## src/rtl/mem_port_arbiter.sv

```systemverilog
// mem_port_arbiter
//   Shares one single-port synchronous memory between instruction fetch (IF)
//   and datapath load/store (DP). The round-robin arbiter decides from the
//   current cycle's requests and registers the winner's grant together with
//   the memory command. Read data comes back to the issuing port one cycle
//   after issue, with an rvalid pulse. DP can lock the memory for
//   back-to-back accesses.
//
// Ports
//   clk, rst_n            core clock, synchronous active-low reset
//   if_req/if_addr        fetch read request (held until if_gnt)
//   if_gnt                one-cycle IF grant, coincident with mem_en
//   if_rvalid/if_rdata    IF read return (rdata holds between returns)
//   dp_req/dp_we/dp_lock  datapath request, write select, lock request
//   dp_addr/dp_wdata      datapath address / write data
//   dp_gnt                one-cycle DP grant, coincident with mem_en
//   dp_rvalid/dp_rdata    DP read return (rdata holds between returns)
//   mem_en/mem_we         memory strobe / write enable
//   mem_addr/mem_wdata    memory address / write data (hold when idle)
//   mem_rdata             memory read data, valid the cycle after a read
module mem_port_arbiter #(
    parameter int DATA_RANGE = 8,
    parameter int ADDR_RANGE = 8
) (
    input  logic                  clk,
    input  logic                  rst_n,
    input  logic                  if_req,
    input  logic [ADDR_RANGE-1:0] if_addr,
    output logic                  if_gnt,
    output logic                  if_rvalid,
    output logic [DATA_RANGE-1:0] if_rdata,
    input  logic                  dp_req,
    input  logic                  dp_we,
    input  logic                  dp_lock,
    input  logic [ADDR_RANGE-1:0] dp_addr,
    input  logic [DATA_RANGE-1:0] dp_wdata,
    output logic                  dp_gnt,
    output logic                  dp_rvalid,
    output logic [DATA_RANGE-1:0] dp_rdata,
    output logic                  mem_en,
    output logic                  mem_we,
    output logic [ADDR_RANGE-1:0] mem_addr,
    output logic [DATA_RANGE-1:0] mem_wdata,
    input  logic [DATA_RANGE-1:0] mem_rdata
);

    typedef enum logic {
        PREF_IF = 1'b0,
        PREF_DP = 1'b1
    } ptr_t;

    ptr_t                  ptr_q, ptr_d;
    logic                  lock_q, lock_d;
    logic                  if_elig, dp_elig;
    logic                  win_if, win_dp, locked_win;
    // Return stage: set in the cycle the read data is on mem_rdata.
    logic                  ret_valid_q;
    logic                  ret_dp_q;
    logic [DATA_RANGE-1:0] if_rdata_q, dp_rdata_q;

    always_comb begin
        // A port granted this cycle still shows its old request: mask it.
        if_elig    = if_req & ~if_gnt;
        dp_elig    = dp_req & ~dp_gnt;
        win_if     = 1'b0;
        win_dp     = 1'b0;
        locked_win = 1'b0;
        ptr_d      = ptr_q;
        lock_d     = lock_q;

        if (lock_q && dp_req) begin
            // Lock holds the memory for DP even while DP itself is masked,
            // so IF cannot slip in between two locked DP accesses.
            win_dp     = dp_elig;
            locked_win = dp_elig;
        end else if (if_elig && dp_elig) begin
            if (ptr_q == PREF_IF) win_if = 1'b1;
            else                  win_dp = 1'b1;
        end else begin
            win_if = if_elig;
            win_dp = dp_elig;
        end

        if ((win_if || win_dp) && !locked_win)
            ptr_d = win_if ? PREF_DP : PREF_IF;

        if (win_dp)
            lock_d = dp_lock;
        else if (lock_q && !dp_req)
            lock_d = 1'b0;
    end

    always_ff @(posedge clk) begin
        if (!rst_n) begin
            ptr_q       <= PREF_IF;
            lock_q      <= 1'b0;
            if_gnt      <= 1'b0;
            dp_gnt      <= 1'b0;
            mem_en      <= 1'b0;
            mem_we      <= 1'b0;
            mem_addr    <= '0;
            mem_wdata   <= '0;
            ret_valid_q <= 1'b0;
            ret_dp_q    <= 1'b0;
            if_rdata_q  <= '0;
            dp_rdata_q  <= '0;
        end else begin
            ptr_q  <= ptr_d;
            lock_q <= lock_d;
            if_gnt <= win_if;
            dp_gnt <= win_dp;
            mem_en <= win_if | win_dp;
            if (win_if) begin
                mem_we   <= 1'b0;
                mem_addr <= if_addr;
            end else if (win_dp) begin
                mem_we    <= dp_we;
                mem_addr  <= dp_addr;
                mem_wdata <= dp_wdata;
            end
            // Tag derived from the issued command: port id is dp_gnt.
            ret_valid_q <= mem_en & ~mem_we;
            ret_dp_q    <= dp_gnt;
            if (if_rvalid) if_rdata_q <= mem_rdata;
            if (dp_rvalid) dp_rdata_q <= mem_rdata;
        end
    end

    // Data is only on mem_rdata during the return cycle, so the return path
    // is combinational and the hold registers keep the value afterwards.
    assign if_rvalid = ret_valid_q & ~ret_dp_q;
    assign dp_rvalid = ret_valid_q &  ret_dp_q;
    assign if_rdata  = if_rvalid ? mem_rdata : if_rdata_q;
    assign dp_rdata  = dp_rvalid ? mem_rdata : dp_rdata_q;

endmodule
```

## config.mk

```make
export PLATFORM = asap7
export DESIGN_NAME = mem_port_arbiter
export DESIGN_NICKNAME = d
export VERILOG_FILES = /design/src/rtl/mem_port_arbiter.sv
export SDC_FILE = /design/constraint.sdc
export NUM_CORES = 1
export LEC_CHECK = 0
export BUFFER_PORTS_ARGS = -buffer_cell BUFx2_ASAP7_75t_R
export CAP_MARGIN = 25
export CORE_ASPECT_RATIO = 0.7
export CORE_UTILIZATION = 45
export CORNER = TC
export DETAILED_ROUTE_END_ITERATION = 10
export PLACE_DENSITY_LB_ADDON = 0.15
export SLEW_MARGIN = 10
export SYNTH_ARGS = -nofsm -noshare
export SYNTH_HDL_FRONTEND = slang
export SYNTH_SLANG_ARGS = --single-unit
```

## constraint.sdc

```tcl
# times in ps, capacitances in fF
create_clock -name clk -period 525 [get_ports clk]
set_input_delay 78.75 -clock clk [delete_from_list [all_inputs] [get_ports clk]]
set_output_delay 78.75 -clock clk [all_outputs]
set_load 1 [all_outputs]
```

==> impl_results.md, run 1 <==
- Share of the synthesized area in the top cell type: 47.45%
- Area after DPL: 30.28 um2
- Reg2reg setup slack: 287 ps
- Final nets: 297
- Register-to-Register Path Depth: 5
- CTS clk-pin slew, worst paths: 39 ps
- CP max-delay cell: DFFHQNx1
- Core ar.: 52.28 um2
- Port Buf Inserts: 75
- Number of distinct library cells after synthesis: 22
- Post-Syn Nets: 225
- Die H: 8.183 um
- Critical R2R Capture: mem_addr[3]
- Yosys top cell by area: DFFHQNx1
- Required @ worst endpoint: 446 ps
- N_diodes: 0
- Dpl ws: 250.3 ps
- Leakage: 28.32 nW
- Post_cts resized: 0
- Inserted Clock Buffers: 5
- Chip Width: 10.83 um
- Min-Delay Endpoint: mem_addr[5]
- Register bit total from synthesis: 40
- WL per Instance: 1.572 um
- Setup TNS: 0 ps
- Largest net degree at the start of global routing: 34
- GRT Residual Overflow: 0
- Finished Cell Area: 30.95 um2
- Slew HR: 67.83%
- Worst Setup Start Kind: register
- Initial core utilization: 47.02%
- Drt first pass iters: 2
- CP arrival: 238 ps
- Worst hold slack: 54.72 ps
- CTS tree: done
- Max-cap violations: 0
- Crit. End Element: output pin
- Filler instances: 300
- Final setup vio count: 0
- Max incr delay on CP: 67 ps
- Final Max Tran Viols: 0
- Worst-margin pin slew: 102.9 ps
- Max IR drop VDD: 2.347 mV
- Status: complete, no violations
- Most area-consuming cells after synthesis: DFFHQNx1 47%, AO21x1 8.5%, AND2x2 6.4%
- DRC errors left: 0
- WS Path Type: reg2out
- DRT iter0 DRCs: 35
- CTS Hold Bufs: 0
- Fin worst setup slack: 208.5 ps
- Hold Startpoint: dp_addr[5]
- Max Fclk: 3159 MHz
- Vias/cell: 6.026
- Critical path fanouts, max: 17
- Share of cells above drive strength 1: 49.23%
- Hold Crit Class: in2reg
- Total chip power: 0.0001821 W
- Hold Path Depth: 3
- Synthesis-to-finish area growth: 25.92%
- Seq/Total Area, Yosys: 47.45%
- Final hold violation count: 0
- Via Count: 1832
- Yosys Warn Count: 1
- Synth Instances: 187
- FP Rows: 22
- Root buffer cell: BUFx2
- Syn Std Cell Area: 24.58 um2
- RSZ-0062 raised after global routing: no
- DRT antenna net count: 0
- Placer Congestion: 0.5108
- Clock sinks: 40
- Post-CTS Setup Inserts: 0
- Latest clock arrival within the worst-skew pair: 55 ps
- Clock Skews: 5.955 ps
- Die ar.: 88.65 um2
- First-pass GRT wire length: 758 um
- Minimum clock period: 316.5 ps
- CP Cell Sequence: INVx1 > AND2x4 > NOR2x1 > AO21x1 > BUFx2
- # IOs: 76
- Final WL: 478 um
- Clock H-tree levels: 2
- Final worst path period share: 60.29%
- Syn_area_per_cell: 0.1315 um2
- GRT Total Usage: 6.713%
- Vias in the first global route: 1732
- Max Root-Sink Buffers: 2
- HPWL Detailed: 357.9 um
- Reg-to-reg startpoint: dp_gnt
- Power per cell area: 5884 nW/um2
routing by layer:
layer	GRT usage (%)	wire length [um]	up-vias
M7	0	0	-
M6	0	0	0
M5	3.501	37	0
M4	3.956	54	46
M3	10.66	179	120
M2	15.31	207	909
M1	-	-	757
layout by cell type, fill, tap and decap left out, types with 2 or more instances in the layout:
cell      Yosys  routed
NAND2x1       2       2
NOR2x1       16      16
AND2x2       18      18
OA211x2      10      10
OR3x1        11      11
INVx2         2       2
BUFx2         4      80
AO22x2        8       8
AND3x1       13      13
AND4x1        2       2
BUFx4f        0       2
DFFHQNx1     40      40
AO21x1       24      24
INVx1        24      24
state kept, by name, summed over array words and instances (netlist names):
| register | cells |
|---|---|
| mem_en | 1 |
| ret_valid_q | 1 |
| mem_addr | 8 |
| ret_dp_q | 1 |
| lock_q | 1 |
| mem_wdata | 8 |
| dp_rdata_q | 8 |
| dp_gnt | 1 |
| if_gnt | 1 |
| ptr_q | 1 |
| mem_we | 1 |
| if_rdata_q | 8 |
cell families (layout without fill, tap and decap cells):
| group | Yosys count | in the layout | share of synthesized area (%) |
|---|---|---|---|
| AOI/OAI and AO/OA | 44 | 44 | 18.86 |
| buffers and inverters | 37 | 110 | 9.371 |
| DFF | 40 | 40 | 47.45 |
| and+or+nand+nor | 66 | 66 | 24.32 |
final cells by class:
class                           count  area, um2  area share (%)
Clock inverter                      1    0.07290          0.2355
Inverter                           27      1.254           4.051
Sequential cell                    40      11.66           37.68
Tap cell                           44      1.283           4.145
Timing Repair Buffer               75      5.468           17.66
Clock buffer                        7     0.5978           1.931
Multi-Input combinational cell    110      10.61           34.29
critical path: cells and delay by family (launching register included):
family	cells	cell delay (ps)
flops	1	67
simple gates	2	51
buf+inv	2	38
compound gates	1	27
how the worst max path moves through the flow:
stage | from | to | slack (ps) | cells past startpoint
finish | ret_valid_q | if_rdata[1] | 208 | 5
global route | ret_valid_q | if_rdata[1] | 197 | 5
CTS | ret_dp_q | dp_rdata[5] | 206 | 4
detailed placement | dp_req | mem_addr[7] | 250 | 6
global placement | dp_req | mem_addr[6] | 253 | 6
floorplan | ret_valid_q | if_rdata[6] | 284 | 5
report_power, final:
group,switching [W],total (W),internal (W)
clock,0.0000291,0.0000465,0.0000174
combinational,0.0000167,0.0000363,0.0000195
sequential,0.00000238,0.0000994,0.0000970
total,0.0000482,0.000182,0.000134
stage by stage:
step           util (%)  instances
2_1_floorplan         -        187
3_3_place_gp      57.92        296
3_5_place_dp      57.92        296
4_1_cts           59.20        304
5_1_grt           59.20        304
6_report          59.20        304
synthesized netlist by cell type (all sizes together):
cell and number:
AO22 8, OR2 1, BUF 10, NAND2 3
AND2 19, AO21 25, DFFHQN 40, AND4 2
OR3 11, INV 27, OA21 1, OA211 10
AND3 13, NOR2 17
No activity file was read; power rests on OpenSTA's default activity.
==> run 2: changes to the inputs <==
--- a/config.mk
+++ b/config.mk
@@ -5,6 +5,7 @@
 export SDC_FILE = /design/constraint.sdc
 export NUM_CORES = 1
 export LEC_CHECK = 0
+export ABC_AREA = 1
 export BUFFER_PORTS_ARGS = -buffer_cell BUFx2_ASAP7_75t_R
 export CAP_MARGIN = 25
 export CORE_ASPECT_RATIO = 0.7
==> constraint.sdc (replaced) <==
# times in ps, capacitances in fF
create_clock -name clk -period 280 [get_ports clk]
set_input_delay 42 -clock clk [delete_from_list [all_inputs] [get_ports clk]]
set_output_delay 42 -clock clk [all_outputs]
set_load 1 [all_outputs]
==> impl_results.md, run 2 <==
- Status: complete, no violations
- Final setup vio count: 0 (unchanged)
- GRT Residual Overflow: 0 (unchanged)
- CTS tree: done
- WS Path Type: reg2out
- Required @ worst endpoint: 238 ps (-208 ps)
- Post-Syn Nets: 264 (+17%)
- Die H: 8.663 um (+5.9%)
- Register-to-Register Path Depth: 6 (+1)
- Count leader, synth: DFFHQNx1
- Synthesis-to-finish area growth: 26.20%
- GRT Total Usage: 6.654% (-0.059 points)
- Most frequent cells in the layout: 75 x BUFx2, 40 x DFFHQNx1, 36 x INVx1
- Vias in the first global route: 1998 (+15%)
- Comb pwr share: 22.7% (+2.8 points)
- Chip Width: 11.52 um (+6.3%)
- Register bit total from synthesis: 40 (unchanged)
- Crit. End Element: output pin
- Slew HR: 65.66% (-2.2 points)
- # IOs: 76 (unchanged)
- Max Fclk: 3674 MHz
- Hold Crit Class: in2reg
- Root buffer cell: BUFx2
- Largest net degree at the start of global routing: 28 (-18%)
- Number of distinct library cells after synthesis: 20 (-9.1%)
- Dpl ws: 38.88 ps (-211.4 ps)
- Worst hold slack: 5.946 ps (-48.77 ps)
- Placer Congestion: 0.5317 (+4.1%)
- First-pass GRT wire length: 852 um (+12%)
- Syn Std Cell Area: 28.55 um2 (+16%)
- Yosys top cell by area: DFFHQNx1
- CP arrival: 230 ps (-8 ps)
- Worst Setup Start Kind: register
- N_diodes: 0 (unchanged)
- RSZ-0062 raised after global routing: yes
- WL per Instance: 1.462 um (-7.0%)
- Via Count: 2006 (+9.5%)
- Leakage: 31.90 nW (+13%)
- Most area-consuming cells after synthesis: DFFHQNx1 41%, OAI21x1 10%, NOR2x1 8.6%
- Commonest cells in the netlist: 40 x DFFHQNx1, 36 x INVx1, 28 x NOR2x1, 25 x OAI21x1, 21 x NAND2x1
- Area after DPL: 35.17 um2 (+16%)
- Clock H-tree levels: 2 (unchanged)
- DRT iter0 DRCs: 11 (-69%)
- Max Root-Sink Buffers: 2 (unchanged)
- Power per cell area: 9976 nW/um2 (+70%)
- Initial core utilization: 46.62% (-0.40 points)
- Final Max Tran Viols: 0 (unchanged)
- DRC errors left: 0 (unchanged)
- Final cell utilization of the core: 58.83% (-0.37 points)
- Syn_area_per_cell: 0.1263 um2 (-3.9%)
- Final hold violation count: 0 (unchanged)
- Seq/Total Area, Yosys: 40.86% (-6.6 points)
- Minimum clock period: 272.2 ps
- CTS clk-pin slew, worst paths: 37 ps (-2 ps)
- Fin worst setup slack: 7.798 ps (-200.7 ps)
- Vias/cell: 5.651 (-6.2%)
- Flop pwr share: 51.6% (-3.0 points)
- Synth Instances: 226 (+21%)
- Hold Path Depth: 3 (unchanged)
- Share of the synthesized area in the top cell type: 40.86% (-6.6 points)
- Max IR drop VDD: 2.971 mV (+27%)
- Max-cap violations: 0 (unchanged)
- Latest clock arrival within the worst-skew pair: 53 ps (-2 ps)
- Die ar.: 99.79 um2 (+13%)
- Share of cells above drive strength 1: 37.13% (-12 points)
- Critical path fanouts, max: 17 (unchanged)
- FP Rows: 24 (+9.1%)
- Psw: 0.0001056 W (+120%)
- Clock Skews: 4.504 ps (-1.451 ps)
- Worst-margin pin slew: 109.9 ps (+6.942 ps)
- Final worst path period share: 97.22%
- Port Buf Inserts: 75 (unchanged)
- Drt first pass iters: 3 (+1)
- Internal: 0.0002538 W (+90%)
- DRT antenna net count: 0 (unchanged)
- Clock power share: 25.6% (about the same)
- Yosys Warn Count: 1 (unchanged)
- Core ar.: 61.24 um2 (+17%)
- Async SR Flop Fraction: 0% (unchanged)
- Final WL: 519 um (+8.6%)
- HPWL Detailed: 421.2 um (+18%)
- Inserted Clock Buffers: 5 (unchanged)
- Commonest non-fill, non-tap cell in the layout: BUFx2
- Clock sinks: 40 (unchanged)
- Sw frac: 29.37% (+2.9 points)
- Finished Cell Area: 36.03 um2 (+16%)
- CTS Hold Bufs: 0 (unchanged)
- Synth Flop Type: DFFHQNx1
- Final nets: 344 (+16%)
## run 2: cell types whose count changed after synthesis, sizes merged, moves of 11 or more
| cell | previous run | this run |
|---|---|---|
| NAND2 | 3 | 22 |
| NOR2 | 17 | 30 |
| AOI21 | 0 | 12 |
| OAI21 | 0 | 25 |
| AND3 | 13 | 2 |
## run 2: layer usage
layer / part of all wire, % / GRT usage, % / vias to the layer above / wire (um)
M4: 10 / 3.550 / 44 / 53
M5: 6.4 / 2.978 / 0 / 33
M2: 43 / 15.05 / 990 / 221
M6: 0 / 0 / 0 / 0
M3: 41 / 11.26 / 112 / 211
M7: 0 / 0 / - / 0
M1: - / - / 860 / -
## run 2: logic make-up after synthesis
logic type,count (synthesis),synth area share (%)
and+or+nand+nor,82,28.29
AOI/OAI and AO/OA,56,21.40
buffers and inverters,48,9.448
DFF,40,40.86
## run 2: worst max-delay path: stages, from the launching register on
cell and delay, ps:
DFFHQNx1 63, INVx1 13, NOR2x1 13, BUFx6f 28, NOR2x1 13, AO21x1 26, BUFx2 21
## run 2: metrics by stage
step,cells,power (W),TNS (ps)
floorplan,226,0.0002490,0
global placement,347,0.0002744,0
detailed placement,347,0.0002749,0
CTS,355,0.0003617,0
global route,355,0.0003700,-38.08
finish,355,0.0003594,0
## run 2: worst paths after layout
path / to / start / slack, ps
worst min register to register: ret_valid_q / mem_we / 51
worst min-delay path: mem_wdata[3] / dp_wdata[3] / 6
worst max register to register: mem_addr[2] / dp_gnt / 43
worst max-delay path: if_rdata[0] / ret_dp_q / 8
## run 2: repair_timing
item,in CTS,in global routing
setup buffers,0,0
resized for setup,3,6
hold endpoints to repair,0,0
setup endpoints to repair,8,8
## run 2: final cells by class
cell class,instances,area (um2)
fillers,357,25.21
flip-flops and latches,40,11.66
clock inverters,1,0.07290
inverters,37,1.662
clock buffers,7,0.6415
well taps,48,1.400
multi-input cells,138,14.19
repair buffers,84,6.401
## run 2: power by group through the flow
stage               clock network [W]  registers, W   logic, W
finish                      0.0000921      0.000186  0.0000817
global route                0.0000974      0.000186  0.0000867
CTS                         0.0000939      0.000186  0.0000822
detailed placement                  0      0.000193  0.0000817
global placement                    0      0.000193  0.0000812
floorplan                           0      0.000193  0.0000563
==> run 3: changes to the inputs <==
--- a/config.mk
+++ b/config.mk
@@ -5,7 +5,6 @@
 export SDC_FILE = /design/constraint.sdc
 export NUM_CORES = 1
 export LEC_CHECK = 0
-export ABC_AREA = 1
 export BUFFER_PORTS_ARGS = -buffer_cell BUFx2_ASAP7_75t_R
 export CAP_MARGIN = 25
 export CORE_ASPECT_RATIO = 0.7
==> impl_results.md, run 3 (synthesis gave the netlist of run 1 again) <==
- # IOs: 76 (unchanged)
- Root buffer cell: BUFx2
- Power per cell area: 10680 nW/um2 (+7.1%)
- Die ar.: 88.65 um2 (-11%)
- Chip Width: 10.83 um (-6.0%)
- Final setup vio count: 0 (unchanged)
- Vias in the first global route: 1758 (-12%)
- Commonest non-fill, non-tap cell in the layout: BUFx2
- Worst hold slack: 17.37 ps (+11.42 ps)
- Port Buf Inserts: 75 (unchanged)
- CTS clk-pin slew, worst paths: 34 ps (-3 ps)
- Vias/cell: 5.984 (+5.9%)
- Most frequent cells in the layout: 79 x BUFx2, 40 x DFFHQNx1, 24 x INVx1, 24 x AO21x1, 18 x AND2x2
- Max Root-Sink Buffers: 2 (unchanged)
- Worst-margin pin slew: 78.81 ps (-31.08 ps)
- Largest net degree at the start of global routing: 32 (+14%)
- Core ar.: 52.28 um2 (-15%)
- Max IR drop VDD: 3.731 mV (+26%)
- GRT Residual Overflow: 0 (unchanged)
- Slew HR: 75.37% (+9.7 points)
- Max-cap violations: 0 (unchanged)
- HPWL Detailed: 364.5 um (-13%)
- Placer Congestion: 0.5112 (-3.9%)
- Initial core utilization: 47.02% (+0.40 points)
- Final cell utilization of the core: 60.93% (+2.1 points)
- Comb pwr share: 21.0% (-1.7 points)
- Required @ worst endpoint: 238 ps (about the same)
- CTS Hold Bufs: 0 (unchanged)
- Psw: 0.00008768 W (-17%)
- Hold Crit Class: in2reg
- Flop pwr share: 54.8% (+3.2 points)
- Final worst path period share: 98.44% (+1.2 points)
- Crit. End Element: output pin
- Clock power share: 24.3% (-1.3 points)
- Final hold violation count: 0 (unchanged)
- Inserted Clock Buffers: 5 (unchanged)
- Clock H-tree levels: 2 (unchanged)
- Critical path fanouts, max: 9 (-8)
- RSZ-0062 raised after global routing: yes
- CTS tree: done
- Worst Setup Start Kind: register
- Final WL: 495 um (-4.6%)
- CP arrival: 234 ps (+3 ps)
- DRC errors left: 0 (unchanged)
- Final Max Tran Viols: 0 (unchanged)
- Internal: 0.0002526 W (-0.50%)
- Via Count: 1867 (-6.9%)
- Clock sinks: 40 (unchanged)
- Drt first pass iters: 2 (-1)
- First-pass GRT wire length: 765 um (-10%)
- GRT Total Usage: 6.817% (+0.16 points)
- DRT antenna net count: 0 (unchanged)
- Max Fclk: 3628 MHz (-1.2%)
- Leakage: 30.21 nW (-5.3%)
- Share of cells above drive strength 1: 50.75% (+14 points)
- N_diodes: 0 (unchanged)
- WS Path Type: reg2out
- Latest clock arrival within the worst-skew pair: 52 ps (about the same)
- Minimum clock period: 275.6 ps (+3.426 ps)
- Status: complete, no violations
- Sw frac: 25.77% (-3.6 points)
- Synthesis-to-finish area growth: 29.60%
- DRT iter0 DRCs: 35 (+24)
- Final nets: 305 (-11%)
- Die H: 8.183 um (-5.5%)
- FP Rows: 22 (-8.3%)
- Clock Skews: 4.499 ps (-0.005530 ps)
- WL per Instance: 1.587 um (+8.5%)
==> run 3: path summary, 6_finish.rpt <==
path / end / slack (ps) / start / depth (start not counted)
worst max-delay path: dp_rdata[1] / 4 / ret_valid_q / 6
worst min-delay path: mem_en / 17 / rst_n / 2
worst max register to register: mem_addr[4] / 42 / dp_gnt / 5
worst min register to register: ret_valid_q / 56 / mem_en / 2
==> run 3: area by class of cell <==
type / count / area [um2]
Inverter: 27 / 1.254
Sequential cell: 40 / 11.66
Timing Repair Buffer: 82 / 6.240
Clock buffer: 8 / 0.6269
Tap cell: 44 / 1.283
Fill cell: 325 / 20.43
Multi-Input combinational cell: 111 / 10.79
==> run 3: repair_timing <==
item,CTS,global route
endpoints found under the setup margin,8,16
gates cloned,0,1
setup buffers,0,4
pin swaps,0,1
gates resized for setup,1,3
==> run 3: worst max-delay path: stages (launching register included) <==
cell and delay [ps]:
DFFHQNx1 59, BUFx3 24, NOR2x2 13, BUFx6f 25, NOR2x1 11, AO21x1 25
BUFx2 21
==> run 3: metrics by stage <==
step | total power, W | cell area [um2] | setup TNS (ps) | cells | setup WS (ps)
floorplan | 0.0002407 | 24.58 | 0 | 187 | 69.68
global placement | 0.0002638 | 30.55 | 0 | 299 | 45.60
detailed placement | 0.0002638 | 30.55 | 0 | 299 | 42.56
CTS | 0.0003412 | 31.20 | 0 | 307 | 0.3073
global route | 0.0003507 | 31.86 | -38.94 | 312 | -7.220
finish | 0.0003403 | 31.86 | 0 | 312 | 4.372
==> run 3: per-layer routing <==
metal / vias to the layer above / routed length [um] / track usage (%)
M3: 136 / 190 / 11.06
M7: - / 0 / 0
M4: 48 / 56 / 4.133
M5: 0 / 40 / 4.029
M2: 909 / 207 / 14.78
M6: 0 / 0 / 0
M1: 774 / - / -
==> run 3: power by group through the flow <==
stage	sequential [W]	combinational [W]	clock (W)
after floorplan	0.000194	0.0000472	0
after global placement	0.000194	0.0000700	0
after detailed placement	0.000194	0.0000699	0
after CTS	0.000186	0.0000706	0.0000842
after global routing	0.000187	0.0000754	0.0000886
final	0.000186	0.0000714	0.0000825
